### src/rtl/muxn_rr_reg_if.sv
// Handshake bundle between N producers, the registered mux and one consumer.
// master = producer/consumer side, slave = mux side.
interface muxn_rr_reg_if #(
    parameter int N_CH = 4,
    parameter int DW   = 8
);
    localparam int SEL_W = $clog2(N_CH);

    logic [N_CH*DW-1:0] in_data;
    logic [N_CH-1:0]    in_valid;
    logic [N_CH-1:0]    in_ready;
    logic [DW-1:0]      out_data;
    logic [SEL_W-1:0]   out_ch;
    logic               out_valid;
    logic               out_ready;

    modport master (
        output in_data, in_valid, out_ready,
        input  in_ready, out_data, out_ch, out_valid
    );

    modport slave (
        input  in_data, in_valid, out_ready,
        output in_ready, out_data, out_ch, out_valid
    );
endinterface

### src/rtl/muxn_rr_reg.sv
// N-channel registered mux, fixed-select or round-robin arbitration.
// Latency: 1 cycle from input transfer to out_valid; 1 transfer/cycle sustained.
// Backpressure: out_ready low with a held word stalls the register and drops every in_ready.
module muxn_rr_reg #(
    parameter int N_CH = 4,
    parameter int DW   = 8,
    localparam int SEL_W = $clog2(N_CH)
) (
    input  logic                 clk,
    input  logic                 rst_n,
    input  logic                 mode,
    input  logic [SEL_W-1:0]     sel,
    muxn_rr_reg_if.slave         bus
);
    logic [DW-1:0]    out_data_q, out_data_d;
    logic [SEL_W-1:0] out_ch_q,   out_ch_d;
    logic             out_valid_q, out_valid_d;
    logic [SEL_W-1:0] rr_ptr_q,   rr_ptr_d;

    logic             grant_vld;
    logic [SEL_W-1:0] grant_ch;
    logic [DW-1:0]    grant_dat;
    logic             load_en;
    logic             xfer;

    always_comb begin
        int idx;
        idx       = 0;
        grant_vld = 1'b0;
        grant_ch  = '0;
        grant_dat = '0;
        if (mode) begin
            // Walk channels from rr_ptr upward, wrapping at N_CH (not at 2**SEL_W).
            for (int off = 0; off < N_CH; off++) begin
                idx = int'(rr_ptr_q) + off;
                if (idx >= N_CH) idx = idx - N_CH;
                for (int k = 0; k < N_CH; k++) begin
                    if (!grant_vld && idx == k && bus.in_valid[k]) begin
                        grant_vld = 1'b1;
                        grant_ch  = SEL_W'(k);
                    end
                end
            end
        end else begin
            // Out-of-range sel matches no k, so nothing is granted.
            for (int k = 0; k < N_CH; k++) begin
                if (sel == SEL_W'(k) && bus.in_valid[k]) begin
                    grant_vld = 1'b1;
                    grant_ch  = sel;
                end
            end
        end
        for (int k = 0; k < N_CH; k++) begin
            if (grant_ch == SEL_W'(k)) grant_dat = bus.in_data[k*DW +: DW];
        end
    end

    assign load_en = !out_valid_q || bus.out_ready;
    assign xfer    = grant_vld && load_en && rst_n;

    always_comb begin
        for (int k = 0; k < N_CH; k++) begin
            bus.in_ready[k] = xfer && (grant_ch == SEL_W'(k));
        end
    end

    always_comb begin
        out_data_d  = out_data_q;
        out_ch_d    = out_ch_q;
        out_valid_d = out_valid_q;
        rr_ptr_d    = rr_ptr_q;
        if (xfer) begin
            out_data_d  = grant_dat;
            out_ch_d    = grant_ch;
            out_valid_d = 1'b1;
            if (mode) begin
                rr_ptr_d = (grant_ch == SEL_W'(N_CH - 1)) ? '0 : grant_ch + SEL_W'(1);
            end
        end else if (out_valid_q && bus.out_ready) begin
            out_valid_d = 1'b0;
        end
    end

    always_ff @(posedge clk) begin
        if (!rst_n) begin
            out_data_q  <= '0;
            out_ch_q    <= '0;
            out_valid_q <= 1'b0;
            rr_ptr_q    <= '0;
        end else begin
            out_data_q  <= out_data_d;
            out_ch_q    <= out_ch_d;
            out_valid_q <= out_valid_d;
            rr_ptr_q    <= rr_ptr_d;
        end
    end

    assign bus.out_data  = out_data_q;
    assign bus.out_ch    = out_ch_q;
    assign bus.out_valid = out_valid_q;
endmodule

### src/flat_wrapper.sv
// flat-port wrapper written by rule: the top's interface ports become plain ports
module muxn_rr_reg_flat 
#(
    parameter int N_CH = 4,
    parameter int DW   = 8,
    localparam int SEL_W = $clog2(N_CH)
)
  (clk, rst_n, mode, sel, bus_in_data, bus_in_valid, bus_out_ready, bus_in_ready, bus_out_data, bus_out_ch, bus_out_valid);
  muxn_rr_reg_if #(.N_CH(N_CH), .DW(DW)) bus_i ();
  input  logic clk;
  input  logic rst_n;
  input  logic mode;
  input  logic [SEL_W-1:0] sel;
  input wire logic [$bits(bus_i.in_data)-1:0] bus_in_data;
  input wire logic [$bits(bus_i.in_valid)-1:0] bus_in_valid;
  input wire logic [$bits(bus_i.out_ready)-1:0] bus_out_ready;
  output wire logic [$bits(bus_i.in_ready)-1:0] bus_in_ready;
  output wire logic [$bits(bus_i.out_data)-1:0] bus_out_data;
  output wire logic [$bits(bus_i.out_ch)-1:0] bus_out_ch;
  output wire logic [$bits(bus_i.out_valid)-1:0] bus_out_valid;
  assign bus_i.in_data = bus_in_data;
  assign bus_i.in_valid = bus_in_valid;
  assign bus_i.out_ready = bus_out_ready;
  assign bus_in_ready = bus_i.in_ready;
  assign bus_out_data = bus_i.out_data;
  assign bus_out_ch = bus_i.out_ch;
  assign bus_out_valid = bus_i.out_valid;
  muxn_rr_reg #(.N_CH(N_CH), .DW(DW)) u_core (.clk(clk), .rst_n(rst_n), .mode(mode), .sel(sel), .bus(bus_i));
endmodule
### config.mk
export PLATFORM = asap7
export DESIGN_NAME = muxn_rr_reg_flat
export DESIGN_NICKNAME = d
export VERILOG_FILES = /design/src/rtl/muxn_rr_reg_if.sv /design/src/rtl/muxn_rr_reg.sv /design/src/flat_wrapper.sv
export SDC_FILE = /design/constraint.sdc
export NUM_CORES = 1
export LEC_CHECK = 0
export BUFFER_PORTS_ARGS = -buffer_cell BUFx2_ASAP7_75t_R
export CORE_MARGIN = 1.5
export CORE_UTILIZATION = 49
export CORNER = WC
export DETAILED_ROUTE_END_ITERATION = 6
export PLACE_DENSITY = 0.79
export SYNTH_ARGS = -nofsm -noshare
export SYNTH_HDL_FRONTEND = slang
export SYNTH_SLANG_ARGS = --single-unit
export TNS_END_PERCENT = 1
### constraint.sdc
# times in ps, capacitances in fF
create_clock -name clk -period 650 [get_ports clk]
set_input_delay 130 -clock clk [delete_from_list [all_inputs] [get_ports clk]]
set_output_delay 130 -clock clk [all_outputs]
set_load 10 [all_outputs]
==> results of run 1 <==
-- cells by family (layout without fill, tap and decap cells) --
kind of cell / Yosys count / count (layout)
AO/OA/AOI/OAI: 52 / 52
buffers and inverters: 30 / 85
flip-flops: 13 / 13
AND/OR/NAND/NOR: 53 / 53
XOR/XNOR: 1 / 1
-- synthesized netlist by cell type, types with 3 or more instances --
cell	n	area share, %
OR2x2	3	1.6
INVx1	19	5.0
AND3x1	13	6.9
AO21x1	22	12
BUFx2	4	1.8
DFFHQNx1	13	23
OA21x2	12	7.4
OA211x2	4	2.8
NAND2x1	3	1.6
OA221x2	5	7.1
NOR2x1	6	3.2
BUFx3	3	1.6
AND2x2	23	12
AO221x1	3	2.7
OR3x1	3	1.6
-- per-stage QoR --
stage	util, %	cells
2_1_floorplan	-	149
3_3_place_gp	64.8	242
3_5_place_dp	64.8	242
4_1_cts	65.7	246
5_1_grt	65.7	246
6_report	65.7	246
-- sequential cells by signal (all words and copies together) (netlist names) --
| signal | count |
|---|---|
| u_core.bus.out_valid | 1 |
| u_core.rr_ptr_q | 2 |
| u_core.bus.out_data | 8 |
| u_core.bus.out_ch | 2 |
-- path summary, 6_finish.rpt --
check / to / slack, ps / cells after the start
max: bus_in_ready[1] / 51 / 7
min: u_core.bus.out_valid / 112 / 3
max reg2reg: u_core.bus.out_data[6] / 159 / 8
min reg2reg: u_core.bus.out_ch[1] / 113 / 2
-- power by group --
part	switching [W]	internal (W)
clock	0.00000613	0.00000485
combinational	0.0000186	0.0000145
sequential	0.000000950	0.0000213
-- cell type report --
type | instances | share of cell area, %
inverter | 20 | 4.20
timing repair buffer | 61 | 20.6
clock buffer | 4 | 1.35
tap | 42 | 5.69
sequential | 13 | 17.6
multi-input combinational | 106 | 50.5
-- per-layer routing --
layer  share of wire [%]  GRT usage [%]  vias up
M3                    46           13.1       96
M7                     0              0        -
M2                    34           12.8      770
M5                    10           4.70        0
M4                   9.1           2.71       36
M6                     0              0        0
M1                     -              -      623
-- worst register-to-register path, stage delays in order (launching register included) --
cell and delay, ps:
DFFHQNx1 102, INVx1 36, OR3x1 53, OA21x2 44
AO21x1 60, BUFx2 64, AND2x2 43, OA221x2 53
OA21x2 36
==> out/qor.csv, run 1 <==
stage,metric,value,unit
outcome,outcome,"finished, final reports clean",
synthesis,ys_ff_latch,13,
clock_tree,postCtsSetupBuffers,0,
die,die_area,77.5,um2
power_and_ir_drop,powerDensity,3090,nW/um2
layout,layout_common_cells,"65 x BUFx2, 23 x AND2x2, 22 x AO21x1",
layout,seq_area,3.79,um2
detailed_routing,wl_per_cell,1.70,um
synthesis,ys_seq_area_share,23.0,%
timing,postLayoutSetupSlackWorst,51.3,ps
layout,n_antenna_cell,0,
worst_setup_path,cp_num_buf_inv,3,
synthesis,yosysUniqueCellTypes,26,
timing,worst_pin_slew,123,ps
clock_tree,htree_levels,1,
hold_path,min_from,bus_out_ready,
timing,hold_violations,0,
layout,fin_area,21.5,um2
synthesis,ys.flop_type,DFFHQNx1,
placement,dp_slack,44.4,ps
grt,grt_start_max_net_pins,20,
detailed_routing,vias_per_cell,6.20,
worst_setup_path,crit_arrival,469,ps
die,die_height,8.80,um
power_and_ir_drop,p_leak,255,nW
placement,dp_hpwl,357,um
detailed_routing,wl_m4,38,um
worst_setup_path,end_kind,output port,
synthesis,yosysWarnings,1,
layout,n_fill_cell,179,
detailed_routing,drt_wl_total,417,um
detailed_routing,drt-m2-wl,143,um
synthesis,yosys.area_share.xor_xnor,1.06,%
placement,place.gp.congestion,0.494,
synthesis,ys_async_sr_fraction,0,%
grt,grt.total_usage,6.77,%
grt,grt_pass1_wl,681,um
synthesis,synthSimpleGateAreaFrac,28.5,%
die,io_pins,57,
run,drv_cap,0,
worst_setup_path,path_max_fanout,8,
timing,fin_tns_setup,0,ps
synthesis,synth_area,16.5,um2
worst_setup_path,crit_family,buffers and inverters,
synthesis,syn_avg_cell_area,0.111,um2
detailed_routing,dr.first_iter.drc_count,18,
grt,grt_pass1_vias,1551,
timing,finalSetupViolations,0,
clock_tree,cts.clk_slew.worst_paths,37,ps
clock_tree,cts_buffers,3,
timing,min_period,599,ps
worst_setup_path,critPathKind,input pin to output port,
worst_setup_path,crit_path_max_incr_delay,85,ps
die,start_util,50.4,%
die,core,32.8,um2
synthesis,synth_fa_ha_area_share,0,%
clock_tree,cts.repair.resized,0,
die,fp-row-count,21,
placement,postPlaceCellArea,21.2,um2
placement,numPortBuffers,56,
worst_setup_path,critPathLaunch,mode,
clock_tree,cts_sinks,13,
layout,mostFrequentLayoutCell,BUFx2,
synthesis,netlist_instances,149,
detailed_routing,num_vias,1525,
worst_setup_path,critPathLaunchType,input pin,
timing,hold_ws,112,ps
layout,drive_above_1_share,56.4,%
detailed_routing,drc,0,
worst_setup_path,cpMostUsedCell,BUFx2,
timing,maxSlewViolCount,0,
layout,syn2layout_area_growth,30.5,%
die,die_w,8.80,um
clock_tree,clock_latency,61,ps
timing,rsz0062_at_grt,no,
worst_setup_path,worstReg2RegStart,u_core.rr_ptr_q[0],
timing,timing.clock.skew,2.84,ps
clock_tree,cts-root-buf,BUFx2,
grt,grt-ovfl-total,0,
synthesis,synth_comb_area_leader,compound AO/OA/AOI/OAI gates,
hold_path,hold_class,input pin to flop,
synthesis,synth.net_count,191,
clock_tree,cts_hold_buf,0,
worst_setup_path,worstPathRequired,520,ps
clock_tree,cts_tree,built,
synthesis,synth_compound_area_share,36.3,%
detailed_routing,route.m3.wl,192,um
timing,fmax,1670,MHz
detailed_routing,ant_nets,0,
timing,fin_crit_sh,92.1,%
layout,nets,247,
detailed_routing,detailedRoute.firstPassIterationCount,2,
power_and_ir_drop,total_power,0.0000666,W
power_and_ir_drop,ir_worst_vdd,1990,uV
timing,relSlewSlack,61.6,%
clock_tree,clockBufferDepth,2,
layout,multi_input_area,10.9,um2
worst_setup_path,cpMaxStageDelayCell,OR5x2,
worst_setup_path,path_cells,"BUFx2, INVx3, OR5x2, OA211x2, OA21x2, AND3x1, BUFx2",
(Power assumes the default switching activity.)
==> run 2, diff against run 1 <==
--- a/config.mk
+++ b/config.mk
@@ -6,6 +6,7 @@
 export NUM_CORES = 1
 export LEC_CHECK = 0
 export BUFFER_PORTS_ARGS = -buffer_cell BUFx2_ASAP7_75t_R
+export CORE_ASPECT_RATIO = 0.6
 export CORE_MARGIN = 1.5
 export CORE_UTILIZATION = 49
 export CORNER = WC
==> out/qor.csv, run 2 (synthesized netlist as in run 1, its figures left out) <==
stage,metric,value,unit
outcome,outcome,"finished, final reports clean",
detailed_routing,dr.first_iter.drc_count,49,
timing,maxSlewViolCount,0,
timing,relSlewSlack,59.5,%
die,core,32.2,um2
timing,finalSetupViolations,0,
die,die_w,10.5,um
timing,fin_crit_sh,91.6,%
worst_setup_path,crit_arrival,465,ps
clock_tree,cts.clk_slew.worst_paths,35,ps
layout,nets,248,
grt,grt_pass1_wl,654,um
clock_tree,cts_tree,built,
power_and_ir_drop,ir_worst_vdd,833,uV
layout,syn2layout_area_growth,29.1,%
timing,rsz0062_at_grt,no,
clock_tree,cts_buffers,3,
power_and_ir_drop,p_sw_share,38.5,%
hold_path,hold_class,input pin to flop,
die,start_util,51.3,%
detailed_routing,num_vias,1564,
power_and_ir_drop,powerDensity,3130,nW/um2
layout,drive_above_1_share,56.6,%
detailed_routing,detailedRoute.firstPassIterationCount,2,
worst_setup_path,path_max_fanout,8,
grt,grt.total_usage,6.29,%
clock_tree,clockBufferDepth,2,
layout,layout_common_cells,"66 x BUFx2, 23 x AND2x2, 22 x AO21x1",
detailed_routing,ant_nets,0,
power_and_ir_drop,switching_power,0.0000257,W
grt,grt-ovfl-total,0,
timing,fmax,1680,MHz
clock_tree,clock_latency,59,ps
run,drv_cap,0,
placement,dp_hpwl,366,um
detailed_routing,drt-m2-wl,166,um
timing,fin_tns_setup,0,ps
detailed_routing,route.m3.wl,177,um
power_and_ir_drop,combPwrFrac,50.5,%
die,io_pins,57,
worst_setup_path,critPathLaunchType,input pin,
layout,n_antenna_cell,0,
clock_tree,cts.repair.resized,0,
worst_setup_path,worstPathRequired,520,ps
detailed_routing,drt_wl_total,424,um
layout,n_fill_cell,207,
timing,worst_pin_slew,130,ps
power_and_ir_drop,p_int,0.0000408,W
placement,place.gp.congestion,0.500,
timing,hold_violations,0,
layout,mostFrequentLayoutCell,BUFx2,
die,die_area,78.6,um2
detailed_routing,wl_m4,44,um
worst_setup_path,end_kind,output port,
power_and_ir_drop,clkPwrFrac,16.1,%
clock_tree,cts_sinks,13,
clock_tree,cts_hold_buf,0,
clock_tree,postCtsSetupBuffers,0,
timing,min_period,595,ps
die,die_height,7.50,um
grt,grt_start_max_net_pins,20,
detailed_routing,wl_per_cell,1.79,um
power_and_ir_drop,total_power,0.0000668,W
detailed_routing,drc,0,
layout,largest_reg_flops,8,
clock_tree,htree_levels,1,
power_and_ir_drop,p_leak,255,nW
worst_setup_path,critPathKind,input pin to output port,
power_and_ir_drop,pwr-share-seq,33.4,%
die,fp-row-count,16,
clock_tree,cts-root-buf,BUFx2,
timing,timing.clock.skew,2.60,ps
placement,numPortBuffers,56,
detailed_routing,vias_per_cell,6.60,
grt,grt_pass1_vias,1463,
-- run 2: cell count changes in the layout (fill, tap and decap cells not counted), sizes merged --
cell  before  now
BUF       65   66
-- run 2: final timing paths --
kind	start	end	slack [ps]	cells after the start
max	mode	bus_in_ready[2]	55	7
min	bus_out_ready	u_core.bus.out_valid	114	3
max reg2reg	u_core.rr_ptr_q[0]	u_core.bus.out_data[1]	166	8
min reg2reg	u_core.bus.out_ch[1]	u_core.bus.out_ch[1]	114	2
-- run 2: routing by layer --
metal	track usage, %	up-vias	share of wire (%)
M7	0	-	0
M6	0	0	0
M4	2.00	35	10
M2	14.3	779	39
M1	-	625	-
M3	11.0	125	42
M5	3.56	0	8.3
-- run 2: power groups by stage --
stage	Combinational, W	Clock [W]	Sequential, W
finish	0.0000338	0.0000107	0.0000223
global route	0.0000349	0.0000113	0.0000224
CTS	0.0000338	0.0000107	0.0000223
detailed placement	0.0000338	0	0.0000230
global placement	0.0000333	0	0.0000230
floorplan	0.0000267	0	0.0000229
-- run 2: layout make-up --
type,count,area [um2],area share [%]
clock buffer,4,0.292,1.37
timing repair buffer,62,4.52,21.2
inverter,20,0.904,4.24
sequential,13,3.79,17.8
tap,32,0.933,4.38
multi-input combinational,106,10.9,51.0
-- run 2: stage by stage --
step           cells  utilization [%]  worst slack (ps)  hold WS, ps  cell area [um2]
2_1_floorplan    149                -              32.2          110             16.5
3_3_place_gp     233             65.3              55.5          114             21.0
3_5_place_dp     233             65.3              44.0          115             21.0
4_1_cts          237             66.2              55.5          114             21.3
5_1_grt          237             66.2              47.6          113             21.3
6_report         237             66.2              54.8          114             21.3
-- run 2: worst max-delay path: stages --
cell and delay (ps):
BUFx2 40, INVx3 20, OR5x2 86, OA211x2 67, OA21x2 38, AND3x1 28, BUFx2 53
==> run 3, diff against run 2 <==
--- a/config.mk
+++ b/config.mk
@@ -6,12 +6,12 @@
 export NUM_CORES = 1
 export LEC_CHECK = 0
 export BUFFER_PORTS_ARGS = -buffer_cell BUFx2_ASAP7_75t_R
-export CORE_ASPECT_RATIO = 0.6
+export CORE_ASPECT_RATIO = 2
 export CORE_MARGIN = 1.5
 export CORE_UTILIZATION = 49
 export CORNER = WC
 export DETAILED_ROUTE_END_ITERATION = 6
-export PLACE_DENSITY = 0.79
+export PLACE_DENSITY = 0.82
 export SYNTH_ARGS = -nofsm -noshare
 export SYNTH_HDL_FRONTEND = slang
 export SYNTH_SLANG_ARGS = --single-unit
==> out/qor.csv, run 3 (synthesized netlist as in run 1, its figures left out) <==
stage,metric,value,unit
outcome,outcome,"finished, final reports clean",
detailed_routing,drt-m2-wl,127,um
grt,grt_pass1_wl,678,um
detailed_routing,wl_m4,27,um
worst_setup_path,reg2regPathDepth,8,
clock_tree,cts.clk_slew.worst_paths,37,ps
worst_setup_path,path_max_fanout,8,
layout,n_fill_cell,214,
die,die_height,11.2,um
layout,mostFrequentLayoutCell,BUFx2,
worst_setup_path,reg2reg_slack,171,ps
timing,hold_violations,0,
timing,fin_tns_setup,0,ps
timing,timing.clock.skew,4.04,ps
die,io_pins,57,
timing,fmax,1660,MHz
layout,largest_reg_flops,8,
clock_tree,clock_latency,61,ps
timing,min_period,604,ps
power_and_ir_drop,powerDensity,3020,nW/um2
clock_tree,cts_tree,built,
worst_setup_path,timing.rr.end,u_core.bus.out_data[4],
hold_path,min_from,bus_out_ready,
timing,worst_pin_slew,92.2,ps
layout,fin_cells,262,
timing,relSlewSlack,71.2,%
worst_setup_path,end_kind,output port,
grt,grt.total_usage,6.65,%
timing,rsz0062_at_grt,no,
die,die_w,7.10,um
clock_tree,cts_buffers,3,
timing,fin_crit_sh,92.9,%
clock_tree,clockBufferDepth,2,
worst_setup_path,worstReg2RegStart,u_core.rr_ptr_q[0],
die,core,31.7,um2
detailed_routing,wl_per_cell,1.63,um
hold_path,hold_class,input pin to flop,
detailed_routing,dr.first_iter.drc_count,42,
die,start_util,52.0,%
detailed_routing,vias_per_cell,5.76,
layout,drive_above_1_share,56.4,%
clock_tree,postCtsSetupBuffers,0,
hold_path,hold_depth,3,
grt,grt-ovfl-total,0,
clock_tree,htree_levels,1,
placement,dp_cells,258,
worst_setup_path,crit_family,simple AND/OR/NAND/NOR gates,
die,die_area,79.6,um2
detailed_routing,drc,0,
worst_setup_path,cp_num_buf_inv,1,
worst_setup_path,worstPathRequired,520,ps
clock_tree,cts_hold_buf,0,
placement,dp_hpwl,376,um
layout,layout_common_cells,"65 x BUFx2, 23 x AND2x2, 22 x AO21x1",
worst_setup_path,critPathLaunchType,flop,
power_and_ir_drop,p_leak,254,nW
worst_setup_path,path_cells,"AND2x2, OR3x1, OA211x2, AOI22x1, AND3x1, BUFx2",
timing,maxSlewViolCount,0,
worst_setup_path,cpMaxStageDelayCell,DFFHQNx1,
clock_tree,cts.repair.resized,0,
power_and_ir_drop,ir_worst_vdd,995,uV
detailed_routing,detailedRoute.firstPassIterationCount,4,
worst_setup_path,crit_path_max_incr_delay,99,ps
detailed_routing,ant_nets,0,
hold_path,whs_endpoint,u_core.bus.out_valid,
clock_tree,cts_sinks,13,
run,drv_cap,0,
die,fp-row-count,29,
placement,numPortBuffers,56,
worst_setup_path,critPathKind,flop to output port,
timing,finalSetupViolations,0,
layout,syn2layout_area_growth,33.3,%
clock_tree,cts-root-buf,BUFx2,
detailed_routing,route.m3.wl,224,um
placement,place.gp.congestion,0.532,
layout,n_antenna_cell,0,
detailed_routing,num_vias,1509,
grt,grt_start_max_net_pins,18,
layout,nets,247,
worst_setup_path,crit_arrival,474,ps
grt,grt_pass1_vias,1594,
detailed_routing,drt_wl_total,427,um
[run 3: worst max-delay path by stage]
stage	cells after the start	to	slack, ps	from
floorplan	7	bus_in_ready[0]	32	mode
global placement	7	bus_in_ready[1]	53	bus_in_valid[2]
detailed placement	7	bus_in_ready[3]	50	bus_in_valid[2]
CTS	6	bus_in_ready[3]	46	u_core.rr_ptr_q[1]
global route	6	bus_in_ready[1]	33	u_core.rr_ptr_q[0]
finish	6	bus_in_ready[3]	46	u_core.rr_ptr_q[1]
[run 3: routing by layer]
layer	vias to the layer above	track usage, %	share of wire, %
M4	35	1.27	6.3
M1	622	-	-
M6	0	0	0
M2	763	10.4	30
M3	89	15.3	52
M5	0	4.95	11
M7	-	0	0
[run 3: area by class of cell]
cell class	instances	area (um2)	share of cell area, %
multi-input cells	106	10.9	49.4
well taps	58	1.69	7.69
repair buffers	61	4.45	20.2
clock buffers	4	0.292	1.33
flip-flops and latches	13	3.79	17.2
inverters	20	0.904	4.11
[run 3: worst register-to-register path, stage by stage (launching register included)]
cell and delay (ps):
DFFHQNx1 104, OA21x2 40, OA21x2 36, OR3x1 55
AO32x1 75, BUFx2 59, AND3x1 31, OR2x2 34
AO221x1 44
[run 3: report_power, final]
group | internal (W) | switching [W] | total (W)
sequential | 0.0000213 | 0.000000934 | 0.0000223
clock | 0.00000485 | 0.00000604 | 0.0000109
combinational | 0.0000145 | 0.0000187 | 0.0000333
total | 0.0000406 | 0.0000256 | 0.0000665
[run 3: through the flow]
| step | utilization (%) | total power (W) | instance area (um2) | hold WS, ps | setup slack, ps |
|---|---|---|---|---|---|
| floorplan | - | 0.0000496 | 16.5 | 110 | 32.2 |
| global placement | 68.5 | 0.0000560 | 21.7 | 114 | 52.7 |
| detailed placement | 68.5 | 0.0000565 | 21.7 | 114 | 50.3 |
| CTS | 69.4 | 0.0000670 | 22.0 | 110 | 45.8 |
| global route | 69.4 | 0.0000687 | 22.0 | 110 | 32.7 |
| finish | 69.4 | 0.0000665 | 22.0 | 112 | 46.4 |
